### src/rtl/mem_access_ctrl.sv
// Data-memory initiator: one load/store per request, range/alignment trapping,
// read-data formatting and flush squashing of pending load responses.
module mem_access_ctrl #(
  parameter logic [31:0] BASE_ADDR   = 32'h8002_0000,
  parameter int unsigned MEM_DEPTH   = 1048576,
  parameter bit          CHECK_ALIGN = 1'b1
) (
  input  logic        clock,
  input  logic        reset_n,
  input  logic        req_valid,
  output logic        req_ready,
  input  logic        req_rw,
  input  logic [1:0]  req_size,
  input  logic        req_signed,
  input  logic [31:0] req_addr,
  input  logic [31:0] req_wdata,
  input  logic [4:0]  req_rd,
  input  logic        flush,
  output logic        resp_valid,
  output logic [31:0] resp_rdata,
  output logic [4:0]  resp_rd,
  output logic        resp_err,
  output logic [31:0] mem_address,
  output logic [31:0] mem_data_in,
  output logic [1:0]  mem_access_size,
  output logic        mem_dm_byte,
  output logic        mem_dm_half,
  output logic        mem_rw,
  output logic        mem_enable,
  input  logic [31:0] mem_data_out
);

  typedef enum logic [1:0] {
    IDLE   = 2'd0,
    ACCESS = 2'd1,
    RESP   = 2'd2
  } state_t;

  localparam logic [32:0] LIMIT = {1'b0, BASE_ADDR} + 33'(MEM_DEPTH);

  state_t      state, state_next;
  logic        accept;
  logic        illegal;
  logic        misaligned;
  logic [2:0]  req_bytes;
  logic [32:0] req_end;
  logic        signed_q;
  logic        err_q;
  logic        squash_q;
  logic [7:0]  rd_byte;
  logic [15:0] rd_half;

  assign req_ready       = (state == IDLE) && !flush;
  assign accept          = req_valid && req_ready;
  assign mem_access_size = 2'b00;

  // Legality is judged on the live request so an illegal one can skip ACCESS.
  always_comb begin
    unique case (req_size)
      2'b00:   req_bytes = 3'd1;
      2'b01:   req_bytes = 3'd2;
      default: req_bytes = 3'd4;
    endcase
  end

  assign req_end    = {1'b0, req_addr} + {30'd0, req_bytes};
  assign misaligned = CHECK_ALIGN &&
                      (((req_size == 2'b01) && req_addr[0]) ||
                       ((req_size == 2'b10) && (req_addr[1:0] != 2'b00)));
  assign illegal    = (req_addr < BASE_ADDR) || (req_end > LIMIT) ||
                      (req_size == 2'b11) || misaligned;

  // NOTE: sequential state uses non-blocking assignments so every register
  // samples pre-edge values regardless of process evaluation order.
  always_ff @(posedge clock or negedge reset_n) begin
    if (!reset_n) state <= IDLE;
    else          state <= state_next;
  end

  always_ff @(posedge clock or negedge reset_n) begin
    if (!reset_n) begin
      mem_rw      <= 1'b1;
      mem_address <= '0;
      mem_data_in <= '0;
      mem_dm_byte <= 1'b0;
      mem_dm_half <= 1'b0;
      signed_q    <= 1'b0;
      resp_rd     <= '0;
      err_q       <= 1'b0;
      squash_q    <= 1'b0;
    end else if (accept) begin
      mem_rw      <= req_rw;
      mem_address <= req_addr;
      mem_data_in <= req_wdata;
      mem_dm_byte <= (req_size == 2'b00);
      mem_dm_half <= (req_size == 2'b01);
      signed_q    <= req_signed;
      resp_rd     <= req_rd;
      err_q       <= illegal;
      squash_q    <= 1'b0;
    end else if ((state == ACCESS) && flush && mem_rw) begin
      // A load flushed during ACCESS must stay silent in RESP even if flush drops.
      squash_q <= 1'b1;
    end
  end

  // NOTE: every output of this block gets a default first, so no path can
  // leave one unassigned and infer a latch.
  always_comb begin
    state_next = state;
    mem_enable = 1'b0;
    resp_valid = 1'b0;
    unique case (state)
      IDLE: begin
        if (accept) state_next = illegal ? RESP : ACCESS;
      end
      ACCESS: begin
        mem_enable = 1'b1;
        state_next = RESP;
      end
      RESP: begin
        resp_valid = !squash_q && !(flush && (mem_rw || err_q));
        state_next = IDLE;
      end
      default: state_next = IDLE;
    endcase
  end

  // Memory lane layout: byte A in [31:24], byte A+1 in [23:16].
  assign rd_byte = mem_data_out[31:24];
  assign rd_half = {mem_data_out[23:16], mem_data_out[31:24]};

  always_comb begin
    resp_rdata = '0;
    if (resp_valid && mem_rw && !err_q) begin
      if (mem_dm_byte)      resp_rdata = {{24{signed_q & rd_byte[7]}}, rd_byte};
      else if (mem_dm_half) resp_rdata = {{16{signed_q & rd_half[15]}}, rd_half};
      else                  resp_rdata = mem_data_out;
    end
  end

  assign resp_err = resp_valid && err_q;

endmodule

### config.mk
export PLATFORM = ihp-sg13g2
export DESIGN_NAME = mem_access_ctrl
export DESIGN_NICKNAME = d
export VERILOG_FILES = /design/src/rtl/mem_access_ctrl.sv
export SDC_FILE = /design/constraint.sdc
export NUM_CORES = 1
export LEC_CHECK = 0
export BUFFER_PORTS_ARGS = -buffer_cell sg13g2_buf_2
export CAP_MARGIN = 0
export CORE_MARGIN = 24
export CORE_UTILIZATION = 45
export DETAILED_ROUTE_END_ITERATION = 8
export PLACE_DENSITY_LB_ADDON = 0.3
export SLEW_MARGIN = 20
export SYNTH_ARGS = -nofsm -noshare
export SYNTH_HDL_FRONTEND = slang
export SYNTH_SLANG_ARGS = --single-unit
### constraint.sdc
create_clock -name clock -period 1.6 [get_ports clock]
set_clock_uncertainty 0.15 [all_clocks]
set_input_delay 0.4 -clock clock [delete_from_list [all_inputs] [get_ports clock]]
set_output_delay 0.4 -clock clock [all_outputs]
set_load 0.02 [all_outputs]
* Yosys cells after proc, flatten, opt, wreduce, memory -nomap -nowiden
Index checks and enable logic that the tools add are counted. W data, S select, Z words.
Storage, ports and cells: input bits 109, register bits after elaboration 77, logic and storage cells 56, output and inout bits 110
Operators by class: mux-type cells 11, bitwise operators 2, reductions and logical operators 24, $lt $le $gt $ge 2, add/sub/neg operators 1, equality and inequality tests 6
Operators by type and width (number):
- $mux W32 | 3
- $add A32 B3 Y33 | 1
- $gt A33 B32 Y1 const B | 1
- $lt A32 B32 Y1 const B | 1
- $logic_and A1 B1 Y1 | 11
- $eq A2 B2 Y1 const B | 3
- $pmux W3 S2 | 1
- $logic_or A1 B1 Y1 | 5
- $eq A2 B1 Y1 const B | 2
- $logic_not A1 Y1 | 4
- $logic_not A2 Y1 | 2
- $mux W1 | 4
- $mux W2 | 2
- $pmux W2 S2 | 1
- $reduce_bool A2 Y1 | 2
- $and A1 B1 Y1 | 2
- $ne A2 B2 Y1 const B | 1

* Depth between registers and ports, before layout
Gate-level depths: netlist of run 1.
word-level depth 10, mapped depth 7, gate-level depth less buffers 5

* Worst setup path after synthesis of run 1
OpenSTA, ideal clock, no wires.
path kind in2out, start point input port flush, end point output port resp_rdata[29], stages on the path 6, data arrival time 1.148 ns, setup slack -0.098 ns, required time 1.050 ns, buffers on the path 2, cells stage by stage o21ai_1 -> nor2b_1 -> nand3_1 -> buf_1 -> buf_2 -> a21oi_1
Between the ends: cells in the longest elaborated chain, start to end 7
RTL lines:
- start, declared | RTL line 18 | input logic flush,
- $logic_and A1 B1 Y1 | RTL line 122 | resp_valid = !squash_q && !(flush && (mem_rw || err_q));
- $logic_not A1 Y1 | RTL line 122
- $logic_and A1 B1 Y1 | RTL line 122
- $mux W1 | RTL line 113 | unique case (state)
- net resp_valid | RTL line 19 | output logic resp_valid,
- $logic_and A1 B1 Y1 (2 in series) | RTL line 135 | if (resp_valid && mem_rw && !err_q) begin
- $mux W32 | RTL line 135
- end, declared | RTL line 20 | output logic [31:0] resp_rdata,
The timed path passes the listed nets, and every way through them passes these cells.

* Worst setup path after layout of run 1
start point register mem_rw, end point output port resp_rdata[28]
Between the ends: cells in the longest elaborated chain, start to end 8
RTL lines:
- start, declared | RTL line 28 | output logic mem_rw,
- start signal, assigned | RTL line 92 | mem_rw <= req_rw;
- $logic_or A1 B1 Y1 | RTL line 122
- $logic_and A1 B1 Y1 | RTL line 122
- $logic_not A1 Y1 | RTL line 122
- $logic_and A1 B1 Y1 | RTL line 122
- $mux W1 | RTL line 113
- $logic_and A1 B1 Y1 * (2 in series) | RTL line 135
- $mux W32 * | RTL line 135
Every way passes the cells marked *; elsewhere a longest branch is shown, timed or not.

==> reports/summary.txt, run 1 <==
Final Hold Vio Count = 0
Post-Syn Area per Cell = 20.2 sq um
Starting DRT DRC Count = 124
Clock Path Buffers = 2
Internal = 4.21 mW
CP endpoint kind = output pin
post-layout minimum cycle time = 1.86 ns
Routed wire per std cell = 32.0 um
hold path start = req_valid
CP Data Arrival Time = 1.31 ns
via count = 3,365
CP delay by family, top = buffers and inverters
status = finished, violations left
Reg clk slew, reported paths = 0.03 ns
Vias/cell = 5.56
Die H = 170 um
CP required = 1.05 ns
Core Region = 0.0143 sq mm
clock power share = 23.3%
Hold Path Depth = 2
post-synth cell types = 27
R2R Setup Slk = 0.30 ns
GPL Wtd Cong = 0.638
NetSw = 1.12 mW
fin crit share = 116%
Sink Count = 77
GRT overflow = 0
Max Cap Viol = 0
later-pin clock latency in the skew report = 0.33 ns
RSZ-0062 raised after global routing = yes
hpwl dp = 15,800 um
TAP cells = 0
Overall Power = 5.33 mW
Hold WC Path Type = in -> reg
delay of the slowest cell on the worst path = 0.20 ns
First-pass DRT Iterations = 7
Post-Layout Cell Count = 605
layout cell share with drive strength beyond 1 = 48.3%
Post-Syn Area = 0.00673 sq mm
drt drc = 0
violations in the final reports = max-fanout violations, negative setup slack
Seq/Total Area, Yosys = 56.1%
final wirelength = 19,400 um
Final Slew Violations = 0
starting density of the core = 47.1%
GRT Total Usage = 8.54%
sequential cell fraction of total power = 57.6%
Die Footprint = 0.0290 sq mm
Core Rows = 31
hold path endpoint = squash_q
crit path kind = reg -> out
Final #Nets = 713
Final Util = 69.5%
Bufs and invs on worst path = 4
VDD IR max = 0.0127 V
Net Sw Frac = 20.9%
pins over their fanout limit = 1
vias in the first global route = 3,658
I/O Buffers = 216
first-pass GRT wire length = 26,700 um
yosys warns = 1
CP Cell Sequence = inv_4, o21ai_1, nor2b_2, nand3_1, buf_8, buf_4, a21oi_1, buf_2
clock buffers created by TritonCTS = 17
Mapped Cells = 333
H-tree levels = 4
Max Clock Freq = 538 MHz
Worst-Margin Slew = 0.296 ns
Startpoint Class = flip-flop
largest net degree at the start of global routing = 17
Pwr per Cell Area = 536 mW/mm^2
final setup violation count = 33
relative slew slack = 88.2%
CP max-delay cell = dfrbpq_2
I/O Pins = 219
reg2reg start = state[1]
Final TNS setup = -6.60 ns
CTS tree = built
placed cells = 579
initial antenna violation count = 0
Root Buffer = buf_4
post-route setup slack = -0.258 ns
Die Wd = 170 um
register bit total from synthesis = 77
Placement Setup Slack = -0.100 ns
antenna fix cells = 0
crit path max fanout = 7
Leak = 365 nW
Routed Antenna Nets = 0
area grow syn2layout = 47.6%
Worst Reg-to-Reg Cells = 6
combinational fraction of design power = 19.1%
Reg-to-Reg End = mem_address[23]
[through the flow]
| stage | cell area, sq um | hold slack (ns) |
|---|---|---|
| after detailed placement | 8950 | 0.124 |
| after CTS | 9590 | 0.0450 |
| final | 9930 | 0.0558 |
| after global placement | 8950 | 0.126 |
| after global routing | 9930 | 0.0438 |
| after floorplan | 6740 | 0.111 |
[worst max path at each step]
stage,startpoint,depth (start not counted),endpoint,slack [ns]
floorplan,flush,6,resp_rdata[29],-0.03
global placement,flush,8,resp_rdata[13],-0.04
detailed placement,flush,8,resp_rdata[5],-0.10
CTS,mem_rw,8,resp_rdata[7],-0.23
global route,mem_rw,8,resp_rdata[28],-0.33
finish,mem_rw,8,resp_rdata[28],-0.26
[sequential cells by signal, summed over array words and instances (netlist names)]
name and cells:
err_q 1, resp_rd 5, mem_dm_byte 1, state 2, mem_address 32, squash_q 1, signed_q 1, mem_dm_half 1
mem_data_in 32, mem_rw 1
[logic make-up after synthesis]
group / Yosys count / share of synthesized area (%)
buf+inv: 29 / 3.83
other cells: 1 / 0.108
xor+xnor: 1 / 0.216
mux: 68 / 18.4
flops: 77 / 56.1
compound gates: 60 / 8.63
simple gates: 97 / 12.8
[timing repair]
action                     CTS  global route
hold buffers                 0             0
setup buffers                8             2
gates resized for setup     26            36
setup endpoints to repair   32            33
pin swaps                    1             0
[cells in the mapped netlist]
cell      instances  area share (%)
nor4_1            4            0.65
buf_2             4            0.54
mux2_1           67              18
nand2_1          39             4.2
nor2_1            4            0.43
nor4_2            1            0.32
buf_4             7             1.5
or2_1             1            0.13
tielo             1            0.11
nor3_1            7            0.94
nand3_1           5            0.67
xor2_1            1            0.22
dfrbpq_1         77              56
nor2b_1          22             3.0
inv_1             6            0.49
nand4_1           1            0.16
or3_1             2            0.38
a21oi_1          33             4.5
mux2_2            1            0.30
and2_1            1            0.13
nand2b_1          5            0.67
a22oi_1           5            0.81
a21o_1            3            0.57
and4_1            5             1.1
buf_1            12             1.3
o21ai_1          16             2.2
a221oi_1          3            0.65
[placed cells by master, fill, tap and decap left out, types with 2 or more instances in the layout]
master / count
nor2b_2: 6
a22oi_1: 5
nor2b_1: 16
buf_4: 8
nand2b_1: 5
nand3_1: 5
a221oi_1: 3
buf_1: 29
a21o_1: 3
buf_8: 44
a21oi_2: 19
inv_1: 8
nor3_1: 7
and4_1: 5
nor4_1: 4
buf_2: 210
nor2_1: 4
or3_1: 2
dfrbpq_1: 76
tielo: 2
a21oi_1: 14
mux2_1: 67
nand2_1: 38
o21ai_1: 16
[power by group through the flow]
stage	sequential, mW	combinational, mW	clock (mW)
after floorplan	3.24	0.343	0
after global placement	3.08	0.976	0
after detailed placement	3.09	0.999	0
after CTS	3.07	1.01	1.27
after global routing	3.10	1.09	1.36
final	3.07	1.02	1.24
[final cells by class]
class,instances,area (sq um)
Sequential cell,77,3770
Tie cell,2,14.5
Timing Repair Buffer,274,2880
Clock buffer,17,392
Inverter,6,38.1
Clock inverter,3,16.3
Fill cell,643,4360
Multi-Input combinational cell,226,2820
[layer usage]
| layer | routed length [um] | GRT usage [%] | vias up | share of wire [%] |
|---|---|---|---|---|
| Metal1 | - | - | 1771 | - |
| Metal2 | 9900 | 19.9 | 1544 | 51 |
| Metal3 | 9250 | 14.8 | 50 | 48 |
| Metal4 | 238 | 0 | 0 | 1.2 |
| Metal5 | 0 | 0 | - | 0 |
Note: power is estimated with default switching activity, not from simulation.
==> run 2, diff against run 1 <==
--- a/config.mk
+++ b/config.mk
@@ -11,6 +11,7 @@
 export CORE_UTILIZATION = 45
 export DETAILED_ROUTE_END_ITERATION = 8
 export PLACE_DENSITY_LB_ADDON = 0.3
+export RECOVER_POWER = 25
 export SLEW_MARGIN = 20
 export SYNTH_ARGS = -nofsm -noshare
 export SYNTH_HDL_FRONTEND = slang
==> constraint.sdc (replaced) <==
create_clock -name clock -period 1.8 [get_ports clock]
set_clock_uncertainty 0.15 [all_clocks]
set_input_delay 0.45 -clock clock [delete_from_list [all_inputs] [get_ports clock]]
set_output_delay 0.45 -clock clock [all_outputs]
set_load 0.02 [all_outputs]
==> reports/summary.txt, run 2 (synthesized netlist as in run 1, its figures left out) <==
hold path start = req_rw
antenna fix cells = 0
vias in the first global route = 3,674
reg2reg start = state[1]
CP required = 1.20 ns
crit path kind = reg -> out
clock buffers created by TritonCTS = 17
Die H = 170 um
commonest non-fill, non-tap cell in the layout = buf_2
post-layout minimum cycle time = 1.86 ns
via count = 3,445
GRT Total Usage = 8.82%
drt drc = 0
Leak = 365 nW
Min Hold Slack = 0.117 ns
Max Clock Freq = 537 MHz
layout cell share with drive strength beyond 1 = 46.8%
R2R Setup Slk = 0.49 ns
Vias/cell = 5.72
H-tree levels = 4
Core Region = 0.0143 sq mm
CP Data Arrival Time = 1.26 ns
Die Footprint = 0.0290 sq mm
first-pass GRT wire length = 27,800 um
Worst-Margin Slew = 0.273 ns
Routed wire per std cell = 32.8 um
Hold Path Depth = 2
CP max-delay cell = dfrbpq_2
Top Registers = mem_address (32), mem_data_in (32), resp_rd (5)
hold path endpoint = mem_rw
hpwl dp = 16,100 um
CP delay by family, top = buffers and inverters
I/O Buffers = 216
later-pin clock latency in the skew report = 0.32 ns
pins over their fanout limit = 1
Sink Count = 77
Root Buffer = buf_4
Final Slew Violations = 0
area grow syn2layout = 47.7%
crit path max fanout = 7
TAP cells = 0
Startpoint Class = flip-flop
CP Cell Sequence = inv_4, o21ai_1, nor2b_2, nand3_1, buf_8, buf_8, a21oi_2, buf_2
GPL Wtd Cong = 0.634
I/O Pins = 219
First-pass DRT Iterations = 4
relative slew slack = 89.1%
Final #Nets = 710
fin crit share = 104%
GRT overflow = 0
Final TNS setup = -1.04 ns
Reg area = 0.00378 sq mm
Pwr per Cell Area = 476 mW/mm^2
Reg-to-Reg End = mem_data_in[1]
Max Cap Viol = 0
Hold WC Path Type = in -> reg
final wirelength = 19,700 um
largest net degree at the start of global routing = 17
CTS tree = built
CP endpoint kind = output pin
Clock Path Buffers = 2
Final Hold Vio Count = 0
Bufs and invs on worst path = 4
post-route setup slack = -0.0635 ns
initial antenna violation count = 0
Crit path top cell by count = buf_8
Worst Reg-to-Reg Cells = 5
final setup violation count = 31
starting density of the core = 47.1%
delay of the slowest cell on the worst path = 0.20 ns
WP depth = 8
RSZ-0062 raised after global routing = yes
Routed Antenna Nets = 0
violations in the final reports = max-fanout violations, negative setup slack
Die Wd = 170 um
status = finished, violations left
Core Rows = 31
VDD IR max = 0.00567 V
area taken by multi-input logic gates = 0.00284 sq mm
fillers = 638
Starting DRT DRC Count = 190
cts hold-fix bufs = 0
Reg clk slew, reported paths = 0.03 ns
most frequent cells in the layout = 195 x buf_2, 75 x dfrbpq_1, 67 x mux2_1, 44 x buf_8, 41 x buf_1
-- run 2: cell types whose count changed in the layout (fill, tap and decap cells not counted), moves of 2 or more --
cell     before  now
buf_2       210  195
buf_1        29   41
a21oi_1      14   12
a21oi_2      19   21
nor2b_1      16   14
nor2b_2       6    8
-- run 2: metrics by stage --
step | worst slack (ns) | instance area (sq um) | instances | total power [mW] | util [%]
3_5_place_dp | -0.0627 | 8890 | 578 | 3.63 | 62.3
3_3_place_gp | 0.0113 | 8890 | 578 | 3.61 | 62.3
6_report | -0.0635 | 9930 | 602 | 4.73 | 69.5
4_1_cts | -0.0573 | 9680 | 601 | 4.76 | 67.7
2_1_floorplan | 0.00205 | 6730 | 334 | 3.19 | -
5_1_grt | -0.155 | 9930 | 602 | 4.92 | 69.5
-- run 2: cell type report --
class / instances / share of cell area, %
clock buffers: 17 / 3.95
clock inverters: 3 / 0.164
inverters: 6 / 0.384
multi-input cells: 226 / 28.6
flip-flops and latches: 77 / 38.0
tie cells: 2 / 0.146
repair buffers: 271 / 28.8
-- run 2: worst max-delay path by stage --
| stage | from | endpoint | slack, ns |
|---|---|---|---|
| final | mem_rw | resp_rdata[28] | -0.06 |
| after global routing | mem_rw | resp_rdata[28] | -0.15 |
| after CTS | mem_rw | resp_rdata[20] | -0.06 |
| after detailed placement | flush | resp_rdata[14] | -0.06 |
| after global placement | flush | resp_rdata[8] | 0.01 |
| after floorplan | flush | resp_rdata[29] | 0.002 |
-- run 2: metal layers --
layer	up-vias	track usage, %	wire (um)
Metal4	0	0	538
Metal1	1771	-	-
Metal3	91	14.4	8880
Metal5	-	0	0
Metal2	1583	21.6	10300
-- run 2: power by group --
part           switching (mW)  internal (mW)
logic                   0.471          0.431
registers              0.0996           2.63
clock network           0.424          0.673
total                   0.995           3.74
-- run 2: repair_timing --
action | 4_1_cts | 5_1_grt
setup buffers | 3 | 1
resized for setup | 47 | 23
pin swaps | 2 | 0
setup endpoints to repair | 32 | 32
==> run 3, diff against run 2 <==
--- a/config.mk
+++ b/config.mk
@@ -5,12 +5,13 @@
 export SDC_FILE = /design/constraint.sdc
 export NUM_CORES = 1
 export LEC_CHECK = 0
+export ABC_AREA = 1
 export BUFFER_PORTS_ARGS = -buffer_cell sg13g2_buf_2
 export CAP_MARGIN = 0
 export CORE_MARGIN = 24
 export CORE_UTILIZATION = 45
 export DETAILED_ROUTE_END_ITERATION = 8
-export PLACE_DENSITY_LB_ADDON = 0.3
+export PLACE_DENSITY = 0.79
 export RECOVER_POWER = 25
 export SLEW_MARGIN = 20
 export SYNTH_ARGS = -nofsm -noshare
==> reports/summary.txt, run 3 <==
status = finished, violations left
violations in the final reports = max-fanout violations, negative setup slack
Max Clock Freq = 505 MHz
Top Registers = mem_address (32), mem_data_in (32), resp_rd (5)
R2R Setup Slk = 0.55 ns
CP required = 1.20 ns
Final Util = 69.6%
hold path start = req_rw
Hold WC Path Type = in -> reg
GR Metal3 Demand/Resource = 14.4%
first-pass GRT wire length = 31,100 um
hpwl dp = 17,400 um
TAP cells = 0
later-pin clock latency in the skew report = 0.33 ns
Final TNS setup = -4.24 ns
Hold Path Depth = 2
routed wl Metal4 = 631 um
Vias/cell = 5.56
Root Buffer = buf_4
fin crit share = 110%
Metal2 WL = 11,600 um
Worst-Margin Slew = 0.234 ns
crit path kind = reg -> out
GRT Total Usage = 9.26%
post-synth cell types = 22
Synth top area share = 53.7%
Max Cap Viol = 0
Final #Nets = 826
Top FF cell, synth = dfrbpq_1
Crit path top cell by count = buf_8
CP max-delay cell = dfrbpq_1
clock buffers created by TritonCTS = 17
delay of the slowest cell on the worst path = 0.19 ns
WP depth = 9
antenna fix cells = 0
CTS tree = built
Starting DRT DRC Count = 217
area grow syn2layout = 49.6%
First-pass DRT Iterations = 5
CP Data Arrival Time = 1.38 ns
vias in the first global route = 4,115
initial antenna violation count = 0
Metal2 usage in global routing = 23.6%
RSZ-0062 raised after global routing = yes
via count = 3,992
Clock Path Buffers = 2
crit path max fanout = 8
Routed Antenna Nets = 0
Seq/Total Area, Yosys = 53.7%
Post-Syn Area per Cell = 17.0 sq um
starting density of the core = 46.5%
relative slew slack = 90.7%
CP delay by family, top = buffers and inverters
I/O Pins = 219
CP Cell Sequence = inv_2, o21ai_1, nand4_1, inv_1, nand3_1, buf_8, buf_8, nor2_1, buf_2
Reg clk slew, reported paths = 0.03 ns
Worst Reg-to-Reg Cells = 6
GRT busiest layer = Metal2
final wirelength = 21,700 um
reg2reg start = state[1]
post-route setup slack = -0.181 ns
GPL Wtd Cong = 0.615
largest net degree at the start of global routing = 17
Core Region = 0.0151 sq mm
Bufs and invs on worst path = 5
H-tree levels = 4
Sink Count = 77
drt drc = 0
post-layout minimum cycle time = 1.98 ns
GRT overflow = 0
Mapped Cells = 412
Leak = 370 nW
Final Hold Vio Count = 0
DR WL Metal3 = 9460 um
CP endpoint kind = output pin
Reg-to-Reg End = mem_address[12]
most frequent cells in the layout = 201 x buf_2, 77 x dfrbpq_1, 75 x nand2_1, 75 x buf_1, 56 x mux2_1
Placement Setup Slack = -0.259 ns
Pwr per Cell Area = 459 mW/mm^2
cts hold-fix bufs = 0
fillers = 732
Post-synth top cells = 78 x nand2_1, 77 x dfrbpq_1, 56 x mux2_1
register bit total from synthesis = 77
yosys warns = 1
final setup violation count = 32
Final Slew Violations = 0
Overall Power = 4.82 mW
hold path endpoint = mem_rw
Die Footprint = 0.0299 sq mm
VDD IR max = 0.00885 V
Post-Syn Area = 0.00702 sq mm
commonest non-fill, non-tap cell in the layout = buf_2
Startpoint Class = flip-flop
Routed wire per std cell = 30.2 um
area leader, netlist = dfrbpq_1
I/O Buffers = 216
dominant cells by area after synthesis = dfrbpq_1 54%, mux2_1 14%, nand2_1 8.1%, a21oi_1 5.4%, o21ai_1 3.5%
layout cell share with drive strength beyond 1 = 40.3%
grt Metal4 use = 0%
Die H = 173 um
Die Wd = 173 um
Core Rows = 32
most common cell in the netlist = nand2_1
pins over their fanout limit = 1
## run 3: worst max-delay path by stage
stage / endpoint / slack (ns) / from
finish: resp_rdata[15] / -0.18 / mem_rw
global route: resp_rdata[15] / -0.29 / mem_rw
CTS: resp_rdata[24] / -0.18 / mem_rw
detailed placement: err_q / -0.26 / req_addr[6]
global placement: state[1] / -0.13 / req_addr[7]
floorplan: resp_rdata[29] / -0.02 / flush
## run 3: through the flow
step                      hold slack [ns]  instance area, sq um  instances
final                               0.113                 10500        718
after global routing               0.0900                 10500        718
after floorplan                     0.118                  7030        413
after CTS                           0.102                 10300        717
after global placement              0.128                  9570        692
after detailed placement            0.132                  9570        692
## run 3: final cells by class
class                           count  area, sq um  area share [%]
Clock buffer                       17          392            3.73
Timing Repair Buffer              306         3070            29.2
Sequential cell                    77         3770            35.9
Tie cell                            2         14.5           0.138
Clock inverter                      3         16.3           0.155
Multi-Input combinational cell    276         3040            28.9
Inverter                           37          203            1.93
## run 3: what timing repair did
item / in CTS / in global routing
gates resized for setup: 35 / 26
pin swaps: 2 / 13
setup buffers: 5 / 2
setup endpoints to repair: 32 / 34
## run 3: worst register-to-register path, delay by kind of cell (launching register included)
family,cells,stage delay (ns)
AO/OA/AOI/OAI,1,0.12
buffers and inverters,3,0.37
flip-flops,1,0.20
AND/OR/NAND/NOR,2,0.29
## run 3: cell families after synthesis
family          synth area share (%)
simple gates                    16.5
flops                           53.7
compound gates                  9.30
buf+inv                         5.04
mux                             14.5
xor+xnor                       0.827
other cells                    0.103
## run 3: power breakdown
part           internal (mW)  switching [mW]  total [mW]
combinational          0.437           0.533       0.971
clock                  0.673           0.452        1.13
sequential              2.63          0.0947        2.72
## run 3: layer usage
| layer | vias up | share of wire, % |
|---|---|---|
| Metal1 | 2044 | - |
| Metal2 | 1866 | 53 |
| Metal3 | 82 | 44 |
| Metal4 | 0 | 2.9 |
| Metal5 | - | 0 |
